### config.mk
export PLATFORM = ihp-sg13g2
export DESIGN_NAME = lcd_ctrl
export DESIGN_NICKNAME = d
export VERILOG_FILES = /design/src/rtl/lcd_pkg.sv /design/src/rtl/lcd_timer.sv /design/src/rtl/lcd_ctrl.sv
export SDC_FILE = /design/constraint.sdc
export NUM_CORES = 1
export LEC_CHECK = 0
export BUFFER_PORTS_ARGS = -buffer_cell sg13g2_buf_2
export CAP_MARGIN = 5
export CORE_MARGIN = 17
export CORE_UTILIZATION = 30
export DETAILED_ROUTE_END_ITERATION = 10
export SYNTH_ARGS = -nofsm -noshare
export SYNTH_HDL_FRONTEND = slang
export SYNTH_HIERARCHICAL = 1
export SYNTH_SLANG_ARGS = --single-unit
### constraint.sdc
create_clock -name i_clk -period 3.5 [get_ports i_clk]
set_clock_uncertainty 0.1 [all_clocks]
set_input_delay 0.175 -clock i_clk [delete_from_list [all_inputs] [get_ports i_clk]]
set_output_delay 0.175 -clock i_clk [all_outputs]
set_load 0.02 [all_outputs]
### src/rtl/lcd_pkg.sv
// Shared types and constants for the HD44780 write-only LCD controller.
// Holds the FSM state type, the power-up init ROM and the long-command rule.
package lcd_pkg;

  typedef enum logic [2:0] {
    ST_PWRUP,
    ST_INIT_LOAD,
    ST_IDLE,
    ST_SETUP,
    ST_PULSE,
    ST_HOLD,
    ST_WAIT
  } lcd_state_e;

  localparam int INIT_LEN = 4;

  // 8-bit bus / 2 lines, display on, clear, entry mode increment
  localparam logic [7:0] INIT_ROM [INIT_LEN] = '{8'h38, 8'h0C, 8'h01, 8'h06};

  localparam logic [7:0] LCD_CLR  = 8'h01;
  localparam logic [7:0] LCD_HOME = 8'h02;

  // Clear and return-home (0x02/0x03) need the long execution wait.
  function automatic logic is_long_cmd(input logic rs, input logic [7:0] data);
    return !rs && ((data == LCD_CLR) || (data[7:1] == LCD_HOME[7:1]));
  endfunction

  function automatic int max2(input int a, input int b);
    return (a > b) ? a : b;
  endfunction

endpackage

### src/rtl/lcd_timer.sv
// Loadable down-counter used for every phase duration of the LCD controller.
// o_done is high while the count reads zero; the counter never wraps.
module lcd_timer #(
  parameter int             W         = 8,
  parameter logic [W-1:0]   RST_VALUE = '0
) (
  input  logic         i_clk,
  input  logic         i_rst_n,
  input  logic         i_load,
  input  logic [W-1:0] i_value,
  output logic         o_done
);

  logic [W-1:0] cnt_q;

  always_ff @(posedge i_clk or negedge i_rst_n) begin
    if (!i_rst_n) begin
      cnt_q <= RST_VALUE;
    end else if (i_load) begin
      cnt_q <= i_value;
    end else if (cnt_q != '0) begin
      cnt_q <= cnt_q - 1'b1;
    end
  end

  assign o_done = (cnt_q == '0);

endmodule

### src/rtl/lcd_ctrl.sv
// HD44780 write-only controller: runs the power-up init sequence, then sends
// single command/data bytes accepted over a valid/ready handshake.
module lcd_ctrl
  import lcd_pkg::*;
#(
  parameter int T_PWRUP_CYC = 750000,
  parameter int T_SETUP_CYC = 4,
  parameter int T_EN_CYC    = 25,
  parameter int T_HOLD_CYC  = 4,
  parameter int T_CMD_CYC   = 2000,
  parameter int T_CLR_CYC   = 82000
) (
  input  logic       i_clk,
  input  logic       i_rst_n,
  input  logic       i_cmd_vld,
  input  logic       i_cmd_rs,
  input  logic [7:0] i_cmd_data,
  output logic       o_cmd_rdy,
  output logic       o_busy,
  output logic       o_init_done,
  output logic       o_lcd_on,
  output logic       o_lcd_rs,
  output logic       o_lcd_rw,
  output logic       o_lcd_en,
  output logic [7:0] o_lcd_data
);

  localparam int T_MAX = max2(max2(max2(T_PWRUP_CYC, T_SETUP_CYC), max2(T_EN_CYC, T_HOLD_CYC)),
                              max2(T_CMD_CYC, T_CLR_CYC));
  localparam int TW    = $clog2(T_MAX + 1);

  // Phase lengths as load values: a phase of N cycles starts the count at N-1.
  localparam logic [TW-1:0] LD_PWRUP = TW'(T_PWRUP_CYC - 1);
  localparam logic [TW-1:0] LD_SETUP = TW'(T_SETUP_CYC - 1);
  localparam logic [TW-1:0] LD_EN    = TW'(T_EN_CYC - 1);
  localparam logic [TW-1:0] LD_HOLD  = TW'(T_HOLD_CYC - 1);
  localparam logic [TW-1:0] LD_CMD   = TW'(T_CMD_CYC - 1);
  localparam logic [TW-1:0] LD_CLR   = TW'(T_CLR_CYC - 1);

  lcd_state_e  state_q;
  logic [1:0]  init_idx_q;
  logic        rdy_q;
  logic        busy_q;
  logic        init_done_q;
  logic        lcd_on_q;
  logic        lcd_rs_q;
  logic        lcd_en_q;
  logic [7:0]  lcd_data_q;

  logic          tmr_load;
  logic [TW-1:0] tmr_value;
  logic          tmr_done;

  // The reset value covers the power-up wait so no load is needed to start it.
  lcd_timer #(
    .W         (TW),
    .RST_VALUE (LD_PWRUP)
  ) u_timer (
    .i_clk   (i_clk),
    .i_rst_n (i_rst_n),
    .i_load  (tmr_load),
    .i_value (tmr_value),
    .o_done  (tmr_done)
  );

  // Timer reload accompanies every state change into a timed phase.
  always_comb begin
    tmr_load  = 1'b0;
    tmr_value = '0;
    case (state_q)
      ST_INIT_LOAD: begin
        tmr_load  = 1'b1;
        tmr_value = LD_SETUP;
      end
      ST_IDLE: begin
        tmr_load  = i_cmd_vld;
        tmr_value = LD_SETUP;
      end
      ST_SETUP: begin
        tmr_load  = tmr_done;
        tmr_value = LD_EN;
      end
      ST_PULSE: begin
        tmr_load  = tmr_done;
        tmr_value = LD_HOLD;
      end
      ST_HOLD: begin
        tmr_load  = tmr_done;
        tmr_value = is_long_cmd(lcd_rs_q, lcd_data_q) ? LD_CLR : LD_CMD;
      end
      default: begin
        tmr_load  = 1'b0;
        tmr_value = '0;
      end
    endcase
  end

  always_ff @(posedge i_clk or negedge i_rst_n) begin
    if (!i_rst_n) begin
      state_q     <= ST_PWRUP;
      init_idx_q  <= '0;
      rdy_q       <= 1'b0;
      busy_q      <= 1'b0;
      init_done_q <= 1'b0;
      lcd_on_q    <= 1'b0;
      lcd_rs_q    <= 1'b0;
      lcd_en_q    <= 1'b0;
      lcd_data_q  <= '0;
    end else begin
      lcd_on_q <= 1'b1;
      case (state_q)
        ST_PWRUP: begin
          busy_q <= 1'b1;
          if (tmr_done) begin
            state_q <= ST_INIT_LOAD;
          end
        end
        ST_INIT_LOAD: begin
          lcd_rs_q   <= 1'b0;
          lcd_data_q <= INIT_ROM[init_idx_q];
          state_q    <= ST_SETUP;
        end
        ST_IDLE: begin
          if (i_cmd_vld) begin
            lcd_rs_q   <= i_cmd_rs;
            lcd_data_q <= i_cmd_data;
            rdy_q      <= 1'b0;
            busy_q     <= 1'b1;
            state_q    <= ST_SETUP;
          end
        end
        ST_SETUP: begin
          if (tmr_done) begin
            lcd_en_q <= 1'b1;
            state_q  <= ST_PULSE;
          end
        end
        ST_PULSE: begin
          if (tmr_done) begin
            lcd_en_q <= 1'b0;
            state_q  <= ST_HOLD;
          end
        end
        ST_HOLD: begin
          if (tmr_done) begin
            state_q <= ST_WAIT;
          end
        end
        ST_WAIT: begin
          if (tmr_done) begin
            if (!init_done_q && (init_idx_q != 2'(INIT_LEN - 1))) begin
              init_idx_q <= init_idx_q + 2'd1;
              state_q    <= ST_INIT_LOAD;
            end else begin
              init_done_q <= 1'b1;
              rdy_q       <= 1'b1;
              busy_q      <= 1'b0;
              state_q     <= ST_IDLE;
            end
          end
        end
        default: begin
          state_q <= ST_PWRUP;
        end
      endcase
    end
  end

  assign o_cmd_rdy   = rdy_q;
  assign o_busy      = busy_q;
  assign o_init_done = init_done_q;
  assign o_lcd_on    = lcd_on_q;
  assign o_lcd_rs    = lcd_rs_q;
  assign o_lcd_rw    = 1'b0;
  assign o_lcd_en    = lcd_en_q;
  assign o_lcd_data  = lcd_data_q;

endmodule

## Yosys cells after proc, flatten, opt, wreduce, memory -nomap -nowiden

Index checks and enable logic that the tools add are counted.

- Input port bits: 12
- Memories: 0
- Latch bits: 0
- Output and inout bits: 15
- Register bits: 39
- Bits in writable memories: 0
- Word-level logic and storage cells: 84
- Bits in read-only memories: 0

- Shift operators: 0
- Multiplexer cells: 31
- $mul: 0
- Magnitude comparators: 1
- Add/subtract/negate cells: 2
- Div/mod/pow operators: 0
- Bitwise logic cells: 2
- Reduce and logical (&&, ||, !) cells: 22
- Equality and inequality tests: 16

Operators with widths:

| kind | count |
|---|---|
| $pmux W17 S3 | 1 |
| $mux W20 | 2 |
| $mux W8 | 3 |
| $pmux W3 S7 | 1 |
| $logic_not A20 Y1 | 1 |
| $reduce_bool A20 Y1 | 1 |
| $sub A20 B1 Y20 const B | 1 |
| $mux W3 | 6 |
| $mux W17 | 1 |
| $bmux W8 S2 | 1 |
| $pmux W8 S2 | 1 |
| $ne A2 B1 Y1 const B | 5 |
| $eq A3 B3 Y1 const B | 3 |
| $mux W1 | 9 |
| $reduce_and A3 Y1 | 3 |
| $eq A8 B1 Y1 const B | 1 |
| $reduce_and A4 Y1 | 2 |
| $reduce_bool A2 Y1 | 4 |
| $eq A7 B1 Y1 const B | 1 |
| $eq A3 B2 Y1 const B | 2 |
| $ne A2 B2 Y1 const B | 3 |
| $pmux W1 S2 | 3 |
| $pmux W1 S3 | 2 |
| $reduce_and A6 Y1 | 1 |
| 13 further kinds | 16 |

## Longest topological paths before layout

Gate-level depths: netlist (run 1).

- Word-level depth: 6
- Gate-level depth with buffers: 14

## Cells and area by module

The synthesis (run 1) kept the hierarchy.

By module, submodules not included:

| module | cells each | instances | seq. area each (µm²) | area each (µm²) |
|---|---|---|---|---|
| lcd_timer | 131 | 1 | 979.8 | 2088.0 |
| lcd_ctrl | 117 | 1 | 930.8 | 1930.5 |

## Worst setup path after synthesis (run 1)

No wires, ideal clock.

- Kind: register to register
- Start: reg u_timer.cnt_q[1]
- End: reg u_timer.cnt_q[17]
- Path slack: 1457 ps
- Cell stages (with the launch flop): 15
- Arrival time: 1820 ps
- Path buffers: 3
- Library setup time: 123 ps
- Cells stage by stage: dfrbpq_1 nand4_1 buf_4 nor4_2 nand3_1 inv_4 buf_4 nand2_2 nor2b_1 o21ai_1 buf_4 inv_1 and3_1 mux2_1 a21oi_1

- Word-level cells in the longest chain between the ends: 3
- Elaborated cells between the ends (all ways): 7
- Classes of those cells: add/sub: 1; mux: 3; reduce/logical: 3

Ends and longest elaborated chain:

| item | RTL line | source |
|---|---|---|
| start: declaration | lcd_timer.sv:14 | `logic [W-1:0] cnt_q;` |
| start signal: assignment | lcd_timer.sv:20 | `cnt_q <= i_value;` |
| start signal: assignment | lcd_timer.sv:22 | `cnt_q <= cnt_q - 1'b1;` |
| $logic_not A20 Y1 * | lcd_timer.sv:26 | `assign o_done = (cnt_q == '0);` |
| net tmr_done | lcd_ctrl.sv:52 | `logic tmr_done;` |
| $pmux W1 S3 * | lcd_ctrl.sv:70 | `case (state_q)` |
| net tmr_load | lcd_ctrl.sv:50 | `logic tmr_load;` |
| $mux W20 / $reduce_bool A2 Y1 (equally long branches) | -- |  |

Mark *: on every way through the listed nets, which the timed path passes. The rest lies on a longest branch. The select of a mux whose other input is x is not followed.
A chain may end at the register's enable or synchronous reset.

## Worst setup path after layout (run 1)

- Start: reg u_timer.cnt_q[0]
- End: reg u_timer.cnt_q[15]

The elaborated chain is that of the path after synthesis.

==> results of run 1 <==
==> final timing paths <==
path,from,endpoint,slack [ps],cells after the start
max,u_timer/cnt_q[0],u_timer/cnt_q[15],620,13
min,i_cmd_rs,o_lcd_rs,10,3
max reg2reg,u_timer/cnt_q[0],u_timer/cnt_q[15],620,13
min reg2reg,o_cmd_rdy,o_cmd_rdy,200,2
max in group asynchronous,i_rst_n,o_lcd_data[1],2540,4
min in group asynchronous,i_rst_n,u_timer/cnt_q[19],50,1
==> power breakdown <==
group	switching (mW)	internal [mW]	total [mW]
Sequential	0.0747	0.815	0.890
Clock	0.0966	0.0949	0.192
Combinational	0.263	0.207	0.470
Total	0.434	1.12	1.55
==> final cells by class <==
class / count / area [um^2]
clock buffer: 9 / 131
clock inverter: 1 / 5.44
fill: 876 / 8650
inverter: 16 / 92.5
multi-input combinational: 179 / 1840
sequential: 39 / 1910
tie: 10 / 72.6
timing repair buffer: 42 / 359
==> synth_stat cells, types with 4 or more instances <==
master / count / area share (%)
nor3_1: 7 / 1.6
xnor2_1: 4 / 1.4
a21o_1: 4 / 1.3
o21ai_1: 30 / 6.8
nand2b_1: 9 / 2.0
nand2_1: 14 / 2.5
and2_1: 6 / 1.4
buf_1: 4 / 0.72
nand4_1: 7 / 1.9
inv_1: 15 / 2.0
a22oi_1: 11 / 3.0
or2_1: 5 / 1.1
mux2_1: 9 / 4.1
nor2_1: 13 / 2.3
dfrbpq_1: 39 / 48
a21oi_1: 15 / 3.4
nor2b_1: 8 / 1.8
xor2_1: 4 / 1.4
nand3_1: 11 / 2.5
==> flip-flops by register name (all words and copies together), names as in the netlist <==
signal         flops
o_init_done        1
o_lcd_rs           1
o_cmd_rdy          1
o_lcd_en           1
o_busy             1
init_idx_q         2
o_lcd_on           1
o_lcd_data         8
u_timer/cnt_q     20
state_q            3
==> cell families after synthesis <==
group / count (synthesis) / synth area share [%]
flops: 39 / 47.5
other cells: 2 / 0.361
compound gates: 61 / 14.8
buf+inv: 28 / 6.32
mux: 10 / 4.56
simple gates: 100 / 23.6
xor+xnor: 8 / 2.89
==> layout by cell type (no fill, tap or decap), types with 2 or more instances in the layout <==
cell	n
nand2b_2	2
nand2_2	2
or2_1	5
nor2_1	13
o21ai_1	30
mux2_1	9
xor2_1	4
a21oi_1	15
a21o_1	4
buf_4	9
a22oi_1	11
nor3_1	7
dfrbpq_1	39
inv_1	16
nor2b_1	8
nor2_2	2
or4_1	2
and2_1	6
and3_1	3
nand3_1	11
buf_1	16
tielo	9
nand2b_1	9
nor4_1	3
nand2_1	14
buf_2	25
nand4_1	7
xnor2_1	4
==> stage by stage <==
stage                     utilization [%]  area [um^2]  hold WS [ps]  setup WS [ps]  instances
after detailed placement             32.6         4260           189            663        285
final                                33.8         4410          12.1            620        296
after global routing                 33.8         4410          4.47            330        296
after CTS                            33.8         4410          6.56            637        296
after global placement               32.6         4260           186            786        285
after floorplan                         -         4080           172           1460        256
==> per-layer routing <==
| metal | wire length (um) | track usage (%) |
|---|---|---|
| Metal5 | 0 | 0 |
| Metal4 | 133 | 0 |
| Metal3 | 3110 | 7.13 |
| Metal2 | 3750 | 11.5 |
==> critical path, cell delays in order, from the launching register on <==
cell and delay [ps]:
dfrbpq_1 220, nand4_1 340, nor4_2 370, nand3_1 360, inv_4 90, buf_1 180
nand2_2 150, nor2b_1 100, o21ai_1 250, buf_1 240, buf_1 180, nor2_1 60
a22oi_1 70, o21ai_1 50
==> what timing repair did <==
item	in CTS	in global routing
hold buffers	1	0
resized for setup	0	0
hold endpoints to repair	1	0
==> results.yml, run 1 <==
outcome:
  outcome: "completed"
floorplanning:
  die_area_mm2: 0.0224
  taps: 0
  ioPinCount: 27
  die_w_um: 150
  rows: 30
  start_util_pct: 30.8
  coreArea_mm2: 0.0131
  fp.dieH_um: 150
timing:
  tns_ps: 0
  fanout_violations: 0
  min_period_ps: 2880
  max_slew_margin_pct: 84.7
  slew_violations: 0
  hold_violations: 0
  fin_crit_sh_pct: 82.3
  max_freq_mhz: 347
  rsz0062_at_grt: "no"
  tightestPinTransition_ps: 383
  setup_viol: 0
grt:
  grtUsageTotal_pct: 4.53
  grt_pass1_wl_mm: 11.4
  grt_max_degree: 9
  grt_pass1_vias: 1906
  antenna_found_initial: 0
  grt.overflow.total: 0
worst_setup_path:
  worst_setup_path_end_kind: "flop"
  worstPathRequired_ps: 3510
  critPathArrivalTime_ps: 2890
  cp-start-kind: "flop"
  crit_fanout: 8
  crit_type: "flop to flop"
clock_network:
  clk_pin_slew_worst_paths_ps: 40
  htreeDepth: 3
  worstSkewPairLatency_ps: 230
  cts_tree: "built"
  cts_setup_buffers: 0
  cts_buffers: 9
  root_buffer: "buf_4"
  cts_buffer_depth: 2
  clock_sinks: 39
layout:
  fin_nets: 309
  n_antenna_cell: 0
  drive_gt1_share_pct: 15.5
  syn_to_final_growth_pct: 9.75
job:
  maxCapViolCount: 0
placement:
  hpwl_mm: 5.34
  gp_congestion: 0.455
  portBuffers: 25
logic_synthesis:
  synth_cells: 248
  ys_seq_area_share_pct: 47.5
  ys_ff_latch: 39
  ys_types: 39
  synth_ff_type: "dfrbpq_1"
  syn_area_per_cell_um2: 16.2
  yosys_warnings: 4
  syn_area_mm2: 0.00402
power:
  power_per_cell_area_mw_per_mm2: 352
  power_mw: 1.55
  ir_worst_vdd_mv: 4.68
  power.leakage_nw: 554
detailed_routing:
  wl_per_cell_um: 23.6
  viasPerCell: 6.22
  totalWireLength_mm: 6.99
  ant_nets: 0
  drc: 0
  dr.pass1.iters: 4
  num_vias: 1840
  drtIter0Drc: 103
hold_path:
  hold_path_class: "input pin to flop"
No activity file was read; power rests on OpenSTA's default activity.
==> inputs of run 2 (changes only) <==
- clock period: 3.5 -> 3 ns (I/O delays scaled with it)
==> run 2 against run 1 <==
  * Combinational power increased by 16%
  * Maximum frequency increased by 18%
  * Clock power increased by 19%
  * Routed wire length decreased by 4.0%
  * Worst hold slack improved by 20 ps
  * Cell count increased by 1.0%
  * Non-clock buffer count increased by 3
==> results.yml, run 2 (synthesis gave the netlist of run 1 again) <==
power:
  power.leakage_nw: 555
  p_int_mw: 1.31
  p_sw_mw: 0.511
  ir_worst_vdd_mv: 2.61
  power_frac_clock_pct: 12.6
  pwr-share-comb_pct: 29.9
  power_per_cell_area_mw_per_mm2: 409
  seqPwrFrac_pct: 57.5
  swShare_pct: 28.1
  power_mw: 1.82
timing:
  hold_violations: 0
  tns_ps: 0
  fin_crit_sh_pct: 81.4
  rsz0062_at_grt: "no"
  slew_violations: 0
  setup_viol: 0
  max_freq_mhz: 410
  max_slew_margin_pct: 85.4
  fanout_violations: 0
  timing.final.ws_setup_ps: 559
  tightestPinTransition_ps: 367
  min_period_ps: 2440
layout:
  n_antenna_cell: 0
  largest_reg_flops: 20
  syn_to_final_growth_pct: 10.7
  instances_no_fill: 299
  layout_commonest_cell: "dfrbpq_1"
  nFillCells: 864
  mostFrequentLayoutCells: "dfrbpq_1, o21ai_1, buf_2"
  regArea_mm2: 0.00191
  multi_input_area_mm2: 0.00184
  fin_util_pct: 34.1
  fin_nets: 312
  regMostFlops: "u_timer/cnt_q"
  drive_gt1_share_pct: 15.4
worst_setup_path:
  path_buf_inv: 3
  crit_fanout: 8
  rrSetupSlack_ps: 560
  critPathArrivalTime_ps: 2440
  cp-start-kind: "flop"
  slowest_stage: "nand3_1"
  max_stage_delay_ps: 350
  worstPathRequired_ps: 3000
  critPathTopFamily: "simple AND/OR/NAND/NOR gates"
  crit_chain: "nand4_1 > buf_1 > nor4_2 > nand3_1 > inv_4 > nand2_2 > nor2b_1 > o21ai_1 > buf_1 > nor2_1 > mux2_1 > a21oi_1"
  worst_setup_path_end_kind: "flop"
  crit_type: "flop to flop"
  worst_path_most_repeated_cell: "buf_1"
clock_network:
  htreeDepth: 3
  root_buffer: "buf_4"
  cts_buffers: 9
  clock_sinks: 39
  cts_resized: 0
  worstSkewPairLatency_ps: 230
  cts_buffer_depth: 2
  cts_tree: "built"
  clk_pin_slew_worst_paths_ps: 40
floorplanning:
  coreArea_mm2: 0.0131
  die_w_um: 150
  ioPinCount: 27
  die_area_mm2: 0.0224
  rows: 30
  start_util_pct: 30.8
  taps: 0
  fp.dieH_um: 150
placement:
  gp_congestion: 0.455
  post-place-ws_ps: 541
  place_inst: 286
  portBuffers: 25
  hpwl_mm: 5.18
detailed_routing:
  wl_per_cell_um: 22.4
  ant_nets: 0
  drc: 0
  drtIter0Drc: 121
  viasPerCell: 6.10
  wl_metal2_mm: 3.59
  wl_metal3_mm: 3.03
  num_vias: 1824
  wl_metal4_um: 88
  totalWireLength_mm: 6.71
  dr.pass1.iters: 4
grt:
  grtUsageTotal_pct: 4.38
  grt_pass1_wl_mm: 10.9
  grt_pass1_vias: 1806
  grt.overflow.total: 0
  antenna_found_initial: 0
  grt_max_degree: 9
job:
  maxCapViolCount: 0
hold_path:
  hold_path_class: "input pin to asynchronous set/reset pin"
outcome:
  outcome: "completed"
==> run 2: final timing paths <==
| check | start | endpoint | depth (start not counted) |
|---|---|---|---|
| setup / recovery | u_timer/cnt_q[0] | u_timer/cnt_q[17] | 12 |
| hold / removal | i_rst_n | u_timer/cnt_q[17] | 1 |
| setup reg to reg | u_timer/cnt_q[0] | u_timer/cnt_q[17] | 12 |
| hold reg to reg | o_cmd_rdy | o_cmd_rdy | 2 |
| max in group asynchronous | i_rst_n | u_timer/cnt_q[9] | 4 |
| min in group i_clk | i_cmd_data[3] | o_lcd_data[3] | 3 |
==> run 2: power by group through the flow <==
stage	Combinational, mW	Sequential, mW	Clock (mW)
2_1_floorplan	0.413	1.06	0
3_5_place_dp	0.537	1.06	0
4_1_cts	0.546	1.05	0.240
3_3_place_gp	0.535	1.05	0
5_1_grt	0.606	1.06	0.263
6_report	0.543	1.05	0.229
==> run 2: metrics by stage <==
stage | cell area (um^2) | hold slack, ps
after detailed placement | 4270 | 190
final | 4450 | 32.5
after floorplan | 4080 | 147
after global routing | 4450 | 17.3
after global placement | 4270 | 185
after CTS | 4450 | 29.8
==> run 2: area by class of cell <==
cell class | count | share of cell area [%]
inverter | 16 | 2.08
clock buffer | 9 | 2.94
timing repair buffer | 45 | 8.97
sequential | 39 | 42.9
clock inverter | 1 | 0.122
tie | 10 | 1.63
multi-input combinational | 179 | 41.3
==> run 2: what timing repair did <==
| action | CTS | global route |
|---|---|---|
| hold buffers | 3 | 0 |
| endpoints found under the hold margin | 3 | 0 |
| setup buffers | 0 | 0 |
==> run 2: layer usage <==
| layer | vias to the layer above | global-route usage [%] | share of wire [%] |
|---|---|---|---|
| Metal3 | 20 | 6.97 | 45 |
| Metal1 | 985 | - | - |
| Metal2 | 819 | 11.0 | 54 |
| Metal5 | - | 0 | 0 |
| Metal4 | 0 | 0 | 1.3 |
==> run 2: worst reg2reg max path: stages, from the launching register on <==
cell and delay [ps]:
dfrbpq_1 210, nand4_1 100, buf_1 160, nor4_2 310, nand3_1 350, inv_4 100, nand2_2 120, nor2b_1 110
o21ai_1 310, buf_1 200, nor2_1 50, mux2_1 120, a21oi_1 80
==> inputs of run 3 (changes only) <==
- ABC_AREA: default -> 1
- clock period: 3 -> 2.1 ns (I/O delays scaled with it)
==> run 3 against run 2 <==
  * First-iteration DRC count rose by 9.1%
  * Worst setup slack got worse by 390 ps
  * Count of clock-buffer cells in the layout did not move
  * Critical path depth rose by 2
  * Synthesized area rose by 0.54%
  * Maximum frequency rose by 26%
  * Largest power group unchanged
  * Largest cell class unchanged
  * Cell area rose by 4.6%
==> results.yml, run 3 <==
outcome:
  outcome: "completed"
power:
  power.leakage_nw: 541
  swShare_pct: 18.5
  p_int_mw: 1.39
  power_frac_clock_pct: 19.1
  p_sw_mw: 0.316
  power_per_cell_area_mw_per_mm2: 367
  seqPwrFrac_pct: 68.1
  pwr-share-comb_pct: 12.7
  ir_worst_vdd_mv: 4.49
timing:
  fin_crit_sh_pct: 92.0
  max_slew_margin_pct: 87.2
  tns_ps: 0
  hold_violations: 0
  min_period_ps: 1930
  setup_viol: 0
  timing.final.ws_setup_ps: 169
  rsz0062_at_grt: "no"
  fanout_violations: 0
  slew_violations: 0
  tightestPinTransition_ps: 321
  max_freq_mhz: 518
detailed_routing:
  wl_per_cell_um: 19.6
  ant_nets: 0
  totalWireLength_mm: 7.13
  viasPerCell: 5.59
  drc: 0
  num_vias: 2036
  drtIter0Drc: 132
  dr.pass1.iters: 4
worst_setup_path:
  worst_path_most_repeated_cell: "nand2_1"
  critPathTopFamily: "simple AND/OR/NAND/NOR gates"
  critPathArrivalTime_ps: 1940
  slowest_stage: "dfrbpq_1"
  crit_chain: "nand2_2 > nor2b_2 > nand3_1 > nor2_2 > nand3_1 > nor2b_2 > nand2_1 > inv_1 > nand2_1 > nand2_1 > inv_1 > nand3_1 > buf_1 > nand2_1"
  path_buf_inv: 3
  crit_type: "flop to flop"
  worstPathRequired_ps: 2110
  worst_setup_path_end_kind: "flop"
  cp-start-kind: "flop"
  max_stage_delay_ps: 210
  crit_fanout: 7
layout:
  n_antenna_cell: 0
  mostFrequentLayoutCells: "nand2_1, dfrbpq_1, nor2_1"
  fin_area_mm2: 0.00465
  fin_util_pct: 35.5
  layout_commonest_cell: "nand2_1"
  regMostFlops: "u_timer/cnt_q"
  syn_to_final_growth_pct: 15.2
  largest_reg_flops: 20
  fin_nets: 377
  nFillCells: 894
  drive_gt1_share_pct: 12.4
clock_network:
  cts_resized: 0
  clk_pin_slew_worst_paths_ps: 40
  worstSkewPairLatency_ps: 230
  root_buffer: "buf_4"
  htreeDepth: 3
  cts_buffers: 9
  cts_tree: "built"
  clock_sinks: 39
  cts_buffer_depth: 2
placement:
  post-place-ws_ps: 161
  gp_congestion: 0.524
  place_area_mm2: 0.00437
  portBuffers: 25
  hpwl_mm: 5.52
grt:
  metal3_usage_pct: 7.82
  grt_pass1_vias: 2047
  grt.overflow.total: 0
  grt_use_metal4_pct: 0
  grt_max_degree: 9
  grtUsageTotal_pct: 4.69
  antenna_found_initial: 0
  gr-max-usage-layer: "Metal2"
  grt_use_metal2_pct: 11.3
  grt_pass1_wl_mm: 11.8
floorplanning:
  start_util_pct: 30.8
  coreArea_mm2: 0.0131
  ioPinCount: 27
  die_w_um: 150
  rows: 30
  fp.dieH_um: 150
  die_area_mm2: 0.0225
  taps: 0
logic_synthesis:
  yosysMostFrequentCell: "nand2_1"
  synth_top_area_share_pct: 47.3
  ys_ff_latch: 39
  synth_ff_type: "dfrbpq_1"
  yosys_warnings: 4
  ys_top_cells_by_count: "nand2_1, dfrbpq_1, nor2_1"
  synth.area.top_cells: "dfrbpq_1, nand2_1, nor2_1"
  ys_types: 27
  syn_area_per_cell_um2: 13.5
  syn_area_mm2: 0.00404
  synth_cells: 299
  synth_top_area_cell: "dfrbpq_1"
  ys_seq_area_share_pct: 47.3
job:
  maxCapViolCount: 0
hold_path:
  hold_path_class: "input pin to flop"
[run 3: changes by cell type after synthesis, moves of 6 or more]
cell	delta
nand3_1	+10
a22oi_1	-10
nor2_1	+19
mux2_1	-9
o21ai_1	-9
inv_1	+13
nand2_1	+71
nand4_1	-6
[run 3: cell families (layout without fill, tap and decap cells)]
family	Yosys count	in the layout	share of synthesized area, %
xor+xnor	6	6	2.16
other cells	2	10	0.359
buf+inv	39	96	6.74
simple gates	170	170	33.7
flops	39	39	47.3
compound gates	43	43	9.79
[run 3: final timing paths]
| check | startpoint | cells after the start | endpoint | slack, ps |
|---|---|---|---|---|
| max in group asynchronous | i_rst_n | 4 | o_lcd_data[3] | 1080 |
| min | i_cmd_data[4] | 4 | o_lcd_data[4] | 50 |
| max reg2reg | u_timer/cnt_q[1] | 14 | u_timer/cnt_q[12] | 170 |
| max | u_timer/cnt_q[1] | 14 | u_timer/cnt_q[12] | 170 |
| min reg2reg | o_cmd_rdy | 2 | o_cmd_rdy | 190 |
| min in group asynchronous | i_rst_n | 2 | u_timer/cnt_q[0] | 350 |
[run 3: stage by stage]
stage,power [mW],std cells,hold WS [ps]
after floorplan,1.32,307,102
after global placement,1.38,343,174
after detailed placement,1.38,343,180
after CTS,1.72,361,26.4
after global routing,1.79,364,42.5
final,1.71,364,48.6
[run 3: repair_timing]
action / CTS / global route
hold endpoints to repair: 8 / 0
endpoints found under the setup margin: 0 / 17
setup buffers: 0 / 3
hold buffers: 8 / 0
[run 3: layout make-up]
type                    instances  area (um^2)  area share (%)
clock inverters                 1         5.44           0.117
inverters                      31          174            3.74
multi-input cells             219         1840            39.6
tie cells                      10         72.6            1.56
flip-flops and latches         39         1910            41.1
repair buffers                 55          517            11.1
clock buffers                   9          131            2.81
[run 3: worst reg2reg max path, delay by kind of cell, from the launching register on]
family        cells  stage delay, ps
buf+inv           3             290
simple gates     11            1210
flops             1             210
[run 3: layer usage]
layer	routed length (um)	part of all wire, %	vias up
Metal5	32	0.45	-
Metal4	214	3.0	2
Metal1	-	-	1096
Metal3	3290	46	44
Metal2	3590	50	894
[run 3: power groups by stage]
stage               logic (mW)  clock network (mW)  registers (mW)
CTS                      0.218               0.341            1.16
floorplan                0.151                   0            1.17
global placement         0.205                   0            1.17
detailed placement       0.208                   0            1.17
finish                   0.218               0.326            1.16
global route             0.246               0.369            1.17
